===== src/rtl/spi_pkg.sv =====
// spi_pkg: shared constants for the SPI master (mode values, FSM state encoding, frame size).
package spi_pkg;
    localparam logic MODE_READ  = 1'b0;
    localparam logic MODE_WRITE = 1'b1;
    localparam int FRAME_BITS = 8;
    localparam logic [1:0] ST_IDLE  = 2'd0;
    localparam logic [1:0] ST_SETUP = 2'd1;
    localparam logic [1:0] ST_SHIFT = 2'd2;
    localparam logic [1:0] ST_HOLD  = 2'd3;
endpackage


===== src/rtl/spi_clk_gen.sv =====
// spi_clk_gen: half-period phase counter; emits sclk plus rise/fall/sample ticks while running.
module spi_clk_gen #(
    parameter int CLK_DIV = 2
) (
    input  logic internal_clk,
    input  logic reset,
    input  logic clear,
    input  logic run,
    input  logic sclk_en,
    output logic sclk,
    output logic rise_tick,
    output logic fall_tick,
    output logic sample_tick
);
    localparam int PW = CLK_DIV > 1 ? $clog2(CLK_DIV) : 1;
    logic [PW-1:0] phase_q, phase_d;
    logic half_q, half_d, sclk_q, sclk_d, wrap;
    // SETUP counts as a low half, so the first wrap is a rising edge into bit 0
    always_comb begin
        wrap        = run && phase_q == PW'(CLK_DIV - 1);
        rise_tick   = wrap && half_q;
        fall_tick   = wrap && !half_q;
        sample_tick = rise_tick;
        phase_d     = (clear || wrap || !run) ? '0 : phase_q + PW'(1);
        half_d      = clear ? 1'b1 : wrap ? !half_q : half_q;
        sclk_d      = clear ? 1'b0 : rise_tick ? sclk_en : fall_tick ? 1'b0 : sclk_q;
    end
    always_ff @(posedge internal_clk) begin
        if (reset) begin
            phase_q <= '0;
            half_q  <= 1'b1;
            sclk_q  <= 1'b0;
        end else begin
            phase_q <= phase_d;
            half_q  <= half_d;
            sclk_q  <= sclk_d;
        end
    end
    assign sclk = sclk_q;
endmodule


===== src/rtl/spi_master_ctrl.sv =====
// spi_master_ctrl: single-byte LSB-first SPI master with registered outputs.
// Define SPI_MASTER_LOOPBACK_EN to sample MOSI instead of MISO (rx_data mirrors tx_data).
module spi_master_ctrl
    import spi_pkg::*;
#(
    parameter int CLK_DIV = 2
) (
    input  logic       internal_clk,
    input  logic       reset,
    input  logic       start,
    input  logic       mode,
    input  logic [7:0] tx_data,
    output logic [7:0] rx_data,
    output logic       busy,
    output logic       done,
    output logic       sclk,
    output logic       enable,
    output logic       MODE,
    output logic       output_data,
    input  logic       input_data
);
    logic [1:0] state_q, state_d;
    logic [2:0] bit_q, bit_d;
    logic [7:0] tx_q, tx_d, rx_shift_q, rx_shift_d, rx_q, rx_d;
    logic busy_q, busy_d, done_q, done_d, enable_q, enable_d, mode_q, mode_d, out_q, out_d;
    logic clear, run, sclk_en, last_bit, rise_tick, fall_tick, sample_tick, miso;
`ifdef SPI_MASTER_LOOPBACK_EN
    logic unused_miso;
    assign unused_miso = input_data;
    assign miso = out_q;
`else
    assign miso = input_data;
`endif
    spi_clk_gen #(.CLK_DIV(CLK_DIV)) u_clk_gen (
        .internal_clk(internal_clk),
        .reset(reset),
        .clear(clear),
        .run(run),
        .sclk_en(sclk_en),
        .sclk(sclk),
        .rise_tick(rise_tick),
        .fall_tick(fall_tick),
        .sample_tick(sample_tick)
    );
    always_comb begin
        state_d    = state_q;
        bit_d      = bit_q;
        tx_d       = tx_q;
        rx_shift_d = rx_shift_q;
        rx_d       = rx_q;
        busy_d     = busy_q;
        done_d     = 1'b0;
        enable_d   = enable_q;
        mode_d     = mode_q;
        out_d      = out_q;
        clear      = 1'b0;
        run        = state_q != ST_IDLE;
        last_bit   = bit_q == 3'(FRAME_BITS - 1);
        sclk_en    = state_q == ST_SETUP || (state_q == ST_SHIFT && !last_bit);
        if (state_q == ST_IDLE && start) begin
            state_d  = ST_SETUP;
            tx_d     = tx_data;
            mode_d   = mode;
            out_d    = tx_data[0];
            busy_d   = 1'b1;
            enable_d = 1'b0;
            clear    = 1'b1;
        end
        if (state_q == ST_SETUP && rise_tick) state_d = ST_SHIFT;
        // end of a bit's low phase: capture MISO, then advance MOSI to the next bit
        if (state_q == ST_SHIFT && sample_tick) begin
            rx_shift_d[bit_q] = miso;
            bit_d   = last_bit ? 3'd0 : bit_q + 3'd1;
            out_d   = last_bit ? out_q : tx_q[bit_d];
            state_d = last_bit ? ST_HOLD : ST_SHIFT;
        end
        if (state_q == ST_HOLD && fall_tick) begin
            state_d  = ST_IDLE;
            enable_d = 1'b1;
            busy_d   = 1'b0;
            done_d   = 1'b1;
            rx_d     = rx_shift_q;
        end
    end
    always_ff @(posedge internal_clk) begin
        if (reset) begin
            state_q    <= ST_IDLE;
            bit_q      <= '0;
            tx_q       <= '0;
            rx_shift_q <= '0;
            rx_q       <= '0;
            busy_q     <= 1'b0;
            done_q     <= 1'b0;
            enable_q   <= 1'b1;
            mode_q     <= MODE_READ;
            out_q      <= 1'b0;
        end else begin
            state_q    <= state_d;
            bit_q      <= bit_d;
            tx_q       <= tx_d;
            rx_shift_q <= rx_shift_d;
            rx_q       <= rx_d;
            busy_q     <= busy_d;
            done_q     <= done_d;
            enable_q   <= enable_d;
            mode_q     <= mode_d;
            out_q      <= out_d;
        end
    end
    assign rx_data     = rx_q;
    assign busy        = busy_q;
    assign done        = done_q;
    assign enable      = enable_q;
    assign MODE        = mode_q;
    assign output_data = out_q;
endmodule

===== config.mk =====
export PLATFORM = ihp-sg13g2
export DESIGN_NAME = spi_master_ctrl
export DESIGN_NICKNAME = d
export VERILOG_FILES = /design/src/rtl/spi_pkg.sv /design/src/rtl/spi_clk_gen.sv /design/src/rtl/spi_master_ctrl.sv
export SDC_FILE = /design/constraint.sdc
export NUM_CORES = 1
export LEC_CHECK = 0
export ABC_AREA = 1
export BUFFER_PORTS_ARGS = -buffer_cell sg13g2_buf_4
export CAP_MARGIN = 20
export CORE_UTILIZATION = 55
export CTS_CLUSTER_SIZE = 7
export DETAILED_ROUTE_END_ITERATION = 10
export GPL_TIMING_DRIVEN = 1
export PLACE_DENSITY = 0.79
export SYNTH_ARGS = -nofsm -noshare
export SYNTH_HDL_FRONTEND = slang
export SYNTH_SLANG_ARGS = --single-unit

===== constraint.sdc =====
create_clock -name internal_clk -period 1.15 [get_ports internal_clk]
set_input_delay 0.345 -clock internal_clk [delete_from_list [all_inputs] [get_ports internal_clk]]
set_output_delay 0.345 -clock internal_clk [all_outputs]
set_load 0.01 [all_outputs]

Word level (Yosys, flattened, before mapping) --
Index checks and enable logic that the tools add are counted.
Cells by class: magnitude comparators 3, mux-type cells 17, eq/ne operators 5, $add $sub $neg 2, reductions and logical operators 24
Operators with widths (number):
- 1-bit two-way mux | 10
- 1-bit logical AND | 9
- 8-bit bitwise mux | 1
- 3-bit by 4-bit less-than comparator with 1-bit output, second input constant | 2
- 2-bit two-way mux | 3
- 2-bit nonzero test | 3
- 2-bit OR reduction | 3
- 2-bit == test, second input constant | 2
- 3-bit by 1-bit adder with 3-bit output, second input constant | 1
- 1-bit binary-select mux with 3-bit select | 1
- 1-bit demux with 3-bit select | 1
- 3-bit == test, second input constant | 1
- 3-bit by 1-bit >= comparator with 1-bit output, second input constant | 1
- 1-bit zero test | 3
- 1-bit logical OR | 3
- 3-bit two-way mux | 1
- 3-bit nonzero test | 1
- 2-bit by 1-bit == test with 1-bit output, second input constant | 1
- 2-bit zero test | 1
- 2-bit inequality test, second input constant | 1
- 2-bit AND reduction | 1
- 1-bit adder, second input constant | 1
Word-level totals: flip-flop bits (word level) 37, output and inout port bits 14, input port bits 13, logic and storage cells 64

Logic depth before layout (Yosys ltp) --
Gate-level depths: netlist (run 1).
depth in word-level cells 6, gate-level depth with buffers 8, mapped depth without buffers 7

Cells and area by module --
A second synthesis (run 1) with hierarchy kept.
Second synthesis, totals: cells, all modules 202, area total of the unflattened synthesis 3171.5 µm²
Modules (own cells, without submodules):
- spi_master_ctrl | area an instance 2886.7 µm², instances 1, cells an instance 182, sequential area each 1665.6 µm²
- spi_clk_gen | area an instance 284.9 µm², instances 1, cells an instance 20, sequential area each 147.0 µm²

Least setup slack after synthesis (run 1) --
No wires, ideal clock.
kind input-to-reg, from in reset, to reg rx_q[0], in the netlist rx_data[0], path buffers 2, setup time 127 ps, stages on the path 6, data arrival time 783 ps, setup slack 240 ps, required time 1023 ps, path through buf_2 > inv_2 > and2_1 > buf_4 > nand2_1 > o21ai_1
RTL lines:
- from (decl) | RTL line spi_master_ctrl.sv:9 | input logic reset,
- to (signal assigned) | RTL line spi_master_ctrl.sv:102 | rx_q <= rx_d;
- to (decl) | RTL line spi_master_ctrl.sv:24 | logic [7:0] tx_q, tx_d, rx_shift_q, rx_shift_d, rx_q, rx_d;

Worst setup path in the final report (run 1) --
from reg u_clk_gen.half_q, to reg rx_shift_q[3]
On the way: word-level cells in the longest chain between the ends 2
RTL lines:
- from (decl) | RTL line spi_clk_gen.sv:17 | logic half_q, half_d, sclk_q, sclk_d, wrap;
- from (signal assigned) | RTL line spi_clk_gen.sv:35 | half_q <= half_d;
- 1-bit logical AND | RTL line spi_clk_gen.sv:21 | rise_tick = wrap && half_q;
- 1-bit logical AND | RTL line spi_master_ctrl.sv:71 | if (state_q == ST_SHIFT && sample_tick) begin
- to (signal assigned) | RTL line spi_master_ctrl.sv:101 | rx_shift_q <= rx_shift_d;
- to (decl) | RTL line spi_master_ctrl.sv:24
No other way between the ends. A chain may end at the register's enable or synchronous reset.

==> results.md, run 1 <==
* Status: completed
* Fill cells at 269
* Worst Path Max Fanout at 8
* Yosys cell types at 26
* # setup viols final at 0
* Area of the multi-input gates at 1030 um^2
* Die ar. at 12300 um^2
* Htree depth at 3
* Placement Cell Area at 3810 um^2
* Area leader, netlist: dfrbpq_1
* Clk Latency, worst-skew pair at 0.22 ns
* YS warnings at 1
* Largest net degree at the start of global routing at 9
* Pwr per Cell Area at 639 nW/um^2
* Synthesized flop and latch total at 37
* CP endpoint kind: flip-flop
* Crit Path Class: reg -> reg
* Setup repair after global routing missed its margin: no
* Share of the synthesized area in the top cell type at 56.9%
* Post-layout min period at 1.03 ns
* Cell Chain, Critical Path: nand2_2, nor3_2, buf_2, inv_8, nor3_2, o21ai_1, a21oi_1
* CTS Sinks at 37
* Clk buf depth at 2
* Final setup TNS at 0 ns
* Crit share post-route at 89.5%
* Row cnt at 19
* Tapcells at 0
* Worst slew pin tran at 0.232 ns
* Core area at 5450 um^2
* Clock skew at 0.00475 ns
* Cell area after layout at 3960 um^2
* Post-DP HPWL at 3730 um
* Max-cap violations at 0
* FF/Latch Area at 1810 um^2
* Pleak at 111 nW
* Synth area leaders: dfrbpq_1 (57%), o21ai_1 (7.4%), a21oi_1 (6.5%)
* Setup WS pre-CTS at 0.122 ns
* Final hold viol count at 0
* Final wirelength at 4680 um
* Mapped Avg Cell Area at 16.2 um^2
* CTS Buf Count at 9
* Slew Limit Fails at 0
* Worst vdd ir at 5.94 mV
* First-pass GRT wire length at 8010 um
* CTS tree: done
* Max stage delay on crit path at 0.23 ns
* WP data required at 1.24 ns
* Worst Path Arrival at 1.12 ns
* Hold Path Class: reg -> reg
* CTS root buffer: buf_4
* Initial Util at 58.5%
* Startpoint types: flip-flop
* Total gr overflow at 0
* Diode count at 0
* Post-synthesis sequential area ratio at 56.9%
* Placed cells at 263
* Cell area after synthesis at 3190 um^2
* Max-slew headroom at 90.7%
* IO buf count at 26
* Total vias in the final route at 1340
* Share of cells above drive strength 1 at 17.5%
* Post-CTS setup buffers at 0
* Clk slew on worst S/H paths at 0.04 ns
* Post-route antenna net violation count at 0
* Nets at 287
* 1st-iter DRT viols at 61
* Die Span Y at 111 um
* Post-layout util at 72.7%
* Final Instance Count excl. Fillers at 275
* Chip Width at 111 um
* Syn Inst Count at 197
* Vias in the first global route at 1382
* DRC at 0
* Fin worst setup slack at 0.121 ns
* DR vias/cell at 4.87
* Predominant post-synthesis flop cell: dfrbpq_1
* Placer Congestion at 0.477
* DR pass1 iterations at 4
* Top cells by count, synth: dfrbpq_1 (37), inv_1 (33), o21ai_1 (26)
* Syn-to-layout area delta at 24.1%
* Critical-path top delay cell: dfrbpq_1
* Fmax at 972 MHz
* Cell with the most instances after synthesis: dfrbpq_1
* GRT Total Usage at 5.93%
* Initial antenna violation count at 0
* I/O pin cnt at 27
* Most used cell, CP: nor3_2
* Max-fanout violation count at 0
* WL/cell at 17.0 um
[area by class of cell]
cell class                      count  area share, %
Clock buffer                        9           3.30
Clock inverter                      3          0.413
Inverter                           36           5.46
Multi-Input combinational cell    114           26.0
Sequential cell                    37           45.8
Tie cell                           37           6.79
Timing Repair Buffer               39           12.2
[per-stage QoR]
step,power (mW),hold WS [ns]
3_3_place_gp,1.97,0.271
6_report,2.53,0.286
5_1_grt,2.63,0.280
4_1_cts,2.55,0.289
3_5_place_dp,1.98,0.278
2_1_floorplan,1.91,0.265
[cells by family after synthesis]
logic type      count (synthesis)  synth area share, %
simple gates                   59                 15.9
compound gates                 53                 15.5
buf+inv                        45                 10.6
flops                          37                 56.9
xor+xnor                        2                0.911
other cells                     1                0.228
[timing repair]
action / 4_1_cts / 5_1_grt
gates resized for setup: 0 / 1
hold endpoints to repair: 0 / 0
hold buffers: 0 / 0
endpoints found under the setup margin: 0 / 2
[metal layers]
metal	vias to the layer above	share of wire [%]	GRT usage (%)	wire, um
Metal1	786	-	-	-
Metal2	544	56	15.5	2620
Metal3	10	43	9.06	1990
Metal4	0	1.4	0	66
Metal5	-	0	0	0
[critical path, delay by kind of cell, from the launching register on]
| family | cells | cell delay, ns |
|---|---|---|
| buffers and inverters | 2 | 0.20 |
| and+or+nand+nor | 3 | 0.34 |
| DFF | 1 | 0.23 |
| AOI/OAI and AO/OA | 2 | 0.14 |
[final timing paths]
kind,from,endpoint,slack [ns],depth (start not counted)
worst max-delay path,u_clk_gen.half_q,rx_shift_q[3],0.12,7
worst min register to register,rx_shift_q[6],rx_shift_q[6],0.29,2
worst max register to register,u_clk_gen.half_q,rx_shift_q[3],0.12,7
worst min-delay path,rx_shift_q[6],rx_shift_q[6],0.29,2
[placed cells by master (no fill, tap or decap)]
master    synthesis  final
buf_4             5     36
and2_1            2      2
nor4_1            3      3
a21o_1            1      1
nor3_2            2      2
nor3_1            5      5
xnor2_1           2      2
tiehi             1     37
dfrbpq_1         37     37
nand2_1          21     21
nor2_2            1      1
nand2_2           4      4
a22oi_1           2      2
nand3_1           9      9
inv_4             1      1
nand4_1           1      1
nor2_1           11     11
inv_8             1      1
inv_2             1      1
a221oi_1          1      1
buf_1             1     10
a21oi_1          23     23
o21ai_1          26     26
buf_2             2      2
inv_1            33     36
[sequential cells by signal, summed over array words and instances, names as in the netlist]
signal             count
MODE                   1
bit_q                  3
busy                   1
done                   1
enable                 1
output_data            1
rx_data                8
rx_shift_q             8
state_q                2
tx_q                   8
u_clk_gen.half_q       1
u_clk_gen.phase_q      1
u_clk_gen.sclk         1
[power by group]
group	total (mW)	internal (mW)	switching (mW)
combinational	0.148	0.0642	0.0835
clock	0.571	0.294	0.277
sequential	1.81	1.79	0.0202
Note: power is estimated with default switching activity, not from simulation.
==> inputs of run 2 (changes only) <==
clock period = 1.3 ns   (was 1.15 ns; I/O delays follow)
==> results.md, run 2 (same netlist as run 1, synthesis figures left out) <==
* Max stage delay on crit path at 0.23 ns
* Pleak at 110 nW
* Clk buf depth at 2
* Worst-case reg-to-reg path depth at 6
* Setup WS pre-CTS at 0.230 ns
* P_sw at 336 uW
* Diode count at 0
* Post-layout min period at 1.08 ns
* Placer Congestion at 0.481
* CTS Buf Count at 9
* Status: completed
* Worst Path Max Fanout at 8
* Initial Util at 58.5%
* Largest net degree at the start of global routing at 9
* Final wirelength at 4710 um
* Worst slew pin tran at 0.213 ns
* Tapcells at 0
* Initial antenna violation count at 0
* Clk pwr share at 22.6%
* Most frequent cells in the layout: dfrbpq_1 (37), tiehi (37), inv_1 (36)
* Total power at 2.24 mW
* Post-CTS setup buffers at 0
* Core area at 5450 um^2
* WP data required at 1.38 ns
* Cell Chain, Critical Path: inv_1, nor4_1, and2_1, buf_1, nand2_1, o21ai_1
* Worst vdd ir at 6.04 mV
* Hold bufs inserted after CTS at 0
* Slew Limit Fails at 0
* R2R Setup Slk at 0.22 ns
* DRC at 0
* Die Span Y at 111 um
* Total gr overflow at 0
* # setup viols final at 0
* Clk Latency, worst-skew pair at 0.22 ns
* Htree depth at 3
* Setup repair after global routing missed its margin: no
* Comb power frac at 5.8%
* Post-route antenna net violation count at 0
* FF-to-FF Start: state_q[0]
* Chip Width at 111 um
* Pwr per Cell Area at 567 nW/um^2
* Critical-path top delay cell: dfrbpq_1
* Clock skew at 0.00442 ns
* Share of cells above drive strength 1 at 16.7%
* IO buf count at 26
* CTS root buffer: buf_4
* GRT Total Usage at 5.98%
* WL/cell at 17.1 um
* Crit Path Class: reg -> reg
* Max-slew headroom at 91.5%
* Flop pwr share at 71.6%
* Fin worst setup slack at 0.224 ns
* CP delay by family, top: simple AND/OR/NAND/NOR gates
* Row cnt at 19
* Hold Path End: rx_shift_q[2]
* Fmax at 930 MHz
* Critical Path Stages at 6
* Worst Path Arrival at 1.16 ns
* CP endpoint kind: flip-flop
* WHS Path Cells at 2
* Max-cap violations at 0
* Max-fanout violation count at 0
* WP buf/inv at 2
* Total vias in the final route at 1399
* Crit share post-route at 82.7%
* Reg-to-Reg End: rx_data[1]
* DR vias/cell at 5.09
* Min-delay src: rx_shift_q[2]
* Final Instance Count excl. Fillers at 275
* Cell-internal power at 1.90 mW
* Die ar. at 12300 um^2
* Nets at 287
* CTS tree: done
* Final hold viol count at 0
* Post-DP HPWL at 3760 um
* CTS Sinks at 37
* DR pass1 iterations at 4
* I/O pin cnt at 27
* 1st-iter DRT viols at 75
* First-pass GRT wire length at 8210 um
* Final hold slack at 0.287 ns
* Placed cells at 263
* Post_cts resized at 0
* Final setup TNS at 0 ns
* Hold Path Class: reg -> reg
* Vias in the first global route at 1446
* Clk slew on worst S/H paths at 0.04 ns
* Syn-to-layout area delta at 23.8%
* Switching share of power at 15.0%
* Startpoint types: flip-flop
-- run 2: changes by cell type in the layout (fill, tap and decap cells not counted) --
cell,change
buf_1,+2
buf_2,-1
buf_4,-1
-- run 2: worst max-delay path by stage --
| stage | from | end | slack (ns) |
|---|---|---|---|
| 2_1_floorplan | reset | rx_data[0] | 0.35 |
| 3_3_place_gp | start | u_clk_gen.sclk | 0.28 |
| 3_5_place_dp | reset | rx_data[2] | 0.23 |
| 4_1_cts | state_q[0] | rx_data[1] | 0.23 |
| 5_1_grt | state_q[0] | rx_data[1] | 0.08 |
| 6_report | state_q[0] | rx_data[1] | 0.22 |
-- run 2: worst min-delay path, stage by stage (launching register included) --
cell and delay [ns]:
dfrbpq_1 0.18, inv_1 0.03, a21oi_1 0.05
-- run 2: power by group through the flow --
| stage | sequential, mW | combinational, mW | clock [mW] |
|---|---|---|---|
| 2_1_floorplan | 1.62 | 0.0754 | 0 |
| 3_3_place_gp | 1.62 | 0.128 | 0 |
| 3_5_place_dp | 1.62 | 0.130 | 0 |
| 4_1_cts | 1.60 | 0.130 | 0.526 |
| 5_1_grt | 1.60 | 0.148 | 0.575 |
| 6_report | 1.60 | 0.130 | 0.506 |
-- run 2: area by class of cell --
type	count	area [um^2]
multi-input combinational	114	1030
tie	37	269
sequential	37	1810
fill	273	1500
timing repair buffer	39	474
clock inverter	3	16.3
inverter	36	216
clock buffer	9	131
-- run 2: stage by stage --
stage	utilization (%)	cell area [um^2]
2_1_floorplan	-	3450
3_3_place_gp	69.8	3800
3_5_place_dp	69.8	3800
4_1_cts	72.5	3950
5_1_grt	72.5	3950
6_report	72.5	3950
-- run 2: layer usage --
metal	wire [um]	track usage, %	vias to the layer above
Metal1	-	-	787
Metal4	71	0	0
Metal2	2540	15.5	598
Metal5	0	0	-
Metal3	2100	9.21	14
==> inputs of run 3 (changes only) <==
ABC_AREA = 0   (was 1)
CORE_UTILIZATION = 51   (was 55)
PLACE_DENSITY = 0.77   (was 0.79)
clock period = 0.9 ns   (was 1.3 ns; I/O delays follow)
==> results.md, run 3 <==
* Worst Path Max Fanout at 4
* Setup WS pre-CTS at -0.0199 ns
* Syn Inst Count at 203
* DRC at 0
* Clock skew at 0.00477 ns
* Nets at 323
* Slew Limit Fails at 0
* Crit. Startpoint: state_q[1]
* Worst setup path end: output_data
* Commonest non-fill, non-tap cell in the layout: buf_4
* Max-fanout violation count at 0
* Crit share post-route at 101%
* WP data required at 1.00 ns
* Worst slew pin tran at 0.227 ns
* Core area at 6440 um^2
* Top cells by count, synth: nand2_1 (43), dfrbpq_1 (37), a21oi_1 (27)
* FF-to-FF Start: state_q[1]
* I/O pin cnt at 27
* Area leader, netlist: dfrbpq_1
* Worst vdd ir at 7.34 mV
* Pwr per Cell Area at 710 nW/um^2
* Startpoint types: flip-flop
* Synthesized flop and latch total at 37
* Cell with the most instances after synthesis: nand2_1
* WL/cell at 18.9 um
* YS warnings at 1
* Post-DP HPWL at 4360 um
* WHS Path Cells at 3
* Htree depth at 3
* Clk slew on worst S/H paths at 0.04 ns
* Share of the synthesized area in the top cell type at 53.5%
* GRT Total Usage at 6.34%
* Status: finished with violations
* Yosys cell types at 33
* CTS tree: done
* Vias in the first global route at 1620
* Share of cells above drive strength 1 at 33.8%
* Setup repair after global routing missed its margin: yes
* CTS Sinks at 37
* Fin worst setup slack at -0.0109 ns
* Final hold viol count at 0
* Mapped Avg Cell Area at 16.7 um^2
* Fmax at 1100 MHz
* Worst-case reg-to-reg path depth at 6
* DR vias/cell at 5.02
* Die Span Y at 117 um
* Placer Congestion at 0.465
* Total power at 3.36 mW
* Post-route antenna net violation count at 0
* Initial antenna violation count at 0
* Most frequent cells in the layout: buf_4 (38), tiehi (37), dfrbpq_1 (30), buf_1 (30), nand2_1 (26)
* Max-slew headroom at 90.9%
* CP endpoint kind: flip-flop
* Clk buf depth at 2
* Synth area leaders: dfrbpq_1 (53%), nand2_1 (9.2%), a21oi_1 (7.2%)
* Largest net degree at the start of global routing at 9
* Max-cap violations at 0
* DR pass1 iterations at 4
* Total vias in the final route at 1560
* First-pass GRT wire length at 9540 um
* Row cnt at 21
* Hold bufs inserted after CTS at 0
* Worst Path Arrival at 1.01 ns
* Failing checks: setup timing
* Predominant post-synthesis flop cell: dfrbpq_1
* Reg-to-Reg End: output_data
* Pleak at 137 nW
* Crit Path Class: reg -> reg
* Hold Path Class: in -> reg
* Tapcells at 0
* Initial Util at 52.6%
* Cell area after synthesis at 3390 um^2
* Final wirelength at 5890 um
* R2R Setup Slk at -0.01 ns
* Diode count at 0
* Chip Width at 117 um
* CTS Buf Count at 9
* Post-synthesis sequential area ratio at 53.5%
* Clk Latency, worst-skew pair at 0.22 ns
* IO buf count at 26
* 1st-iter DRT viols at 161
* CTS root buffer: buf_4
* Total gr overflow at 0
* Die ar. at 13600 um^2
* Syn-to-layout area delta at 39.7%
* Post-layout min period at 0.911 ns
* # setup viols final at 2
-- run 3: cell count changes in the layout (fill, tap and decap cells not counted), sizes merged, moves of 4 or more --
| cell | delta |
|---|---|
| o21ai | -19 |
| a21oi | +4 |
| nand2b | +9 |
| buf | +37 |
| nand2 | +19 |
| nor2b | +4 |
| inv | -30 |
-- run 3: critical path, cell delays in order, from the launching register on --
cell      delay [ns]
dfrbpq_2        0.20
buf_8           0.08
nor2_2          0.10
and2_2          0.17
buf_1           0.09
buf_1           0.07
a221oi_1        0.07
-- run 3: layout make-up --
type                            count  area (um^2)
Sequential cell                    37         1830
Timing Repair Buffer               76          924
Multi-Input combinational cell    143         1540
Tie cell                           37          269
Clock buffer                        9          131
Fill cell                         297         1700
Clock inverter                      3         16.3
Inverter                            6         34.5
-- run 3: through the flow --
step,util (%),hold slack (ns),cells,instance area (um^2),TNS [ns]
floorplan,-,0.273,239,3650,-0.0753
global placement,66.4,0.284,290,4270,-0.0169
detailed placement,66.4,0.286,290,4270,-0.128
CTS,69.5,0.203,305,4480,-0.00488
global route,73.5,0.174,311,4740,-1.06
finish,73.5,0.207,311,4740,-0.0155
-- run 3: repair_timing --
item	CTS	global route
setup buffers	3	6
resized for setup	9	46
setup endpoints to repair	19	29
pin swaps	4	24
-- run 3: per-layer routing --
| metal | wire length, um | up-vias | share of wire (%) | GRT usage, % |
|---|---|---|---|---|
| Metal5 | 0 | - | 0 | 0 |
| Metal4 | 182 | 0 | 3.1 | 0 |
| Metal3 | 2210 | 28 | 37 | 8.78 |
| Metal2 | 3500 | 641 | 59 | 17.8 |
| Metal1 | - | 891 | - | - |
-- run 3: cell families after synthesis --
| family | synth area share [%] |
|---|---|
| XOR/XNOR | 1.71 |
| multiplexers | 1.61 |
| AO/OA/AOI/OAI | 11.6 |
| other | 0.214 |
| AND/OR/NAND/NOR | 25.1 |
| flip-flops | 53.5 |
| buffers and inverters | 6.32 |
-- run 3: worst min path at each step --
| stage | start | to | slack, ns |
|---|---|---|---|
| 2_1_floorplan | rx_shift_q[1] | rx_data[1] | 0.27 |
| 3_3_place_gp | rx_shift_q[0] | rx_data[0] | 0.28 |
| 3_5_place_dp | rx_shift_q[0] | rx_data[0] | 0.29 |
| 4_1_cts | mode | MODE | 0.20 |
| 5_1_grt | mode | MODE | 0.17 |
| 6_report | mode | MODE | 0.21 |
-- run 3: report_power, final --
| group | internal (mW) | switching [mW] |
|---|---|---|
| Clock | 0.376 | 0.380 |
| Combinational | 0.146 | 0.153 |
| Sequential | 2.28 | 0.0270 |
| Total | 2.80 | 0.560 |
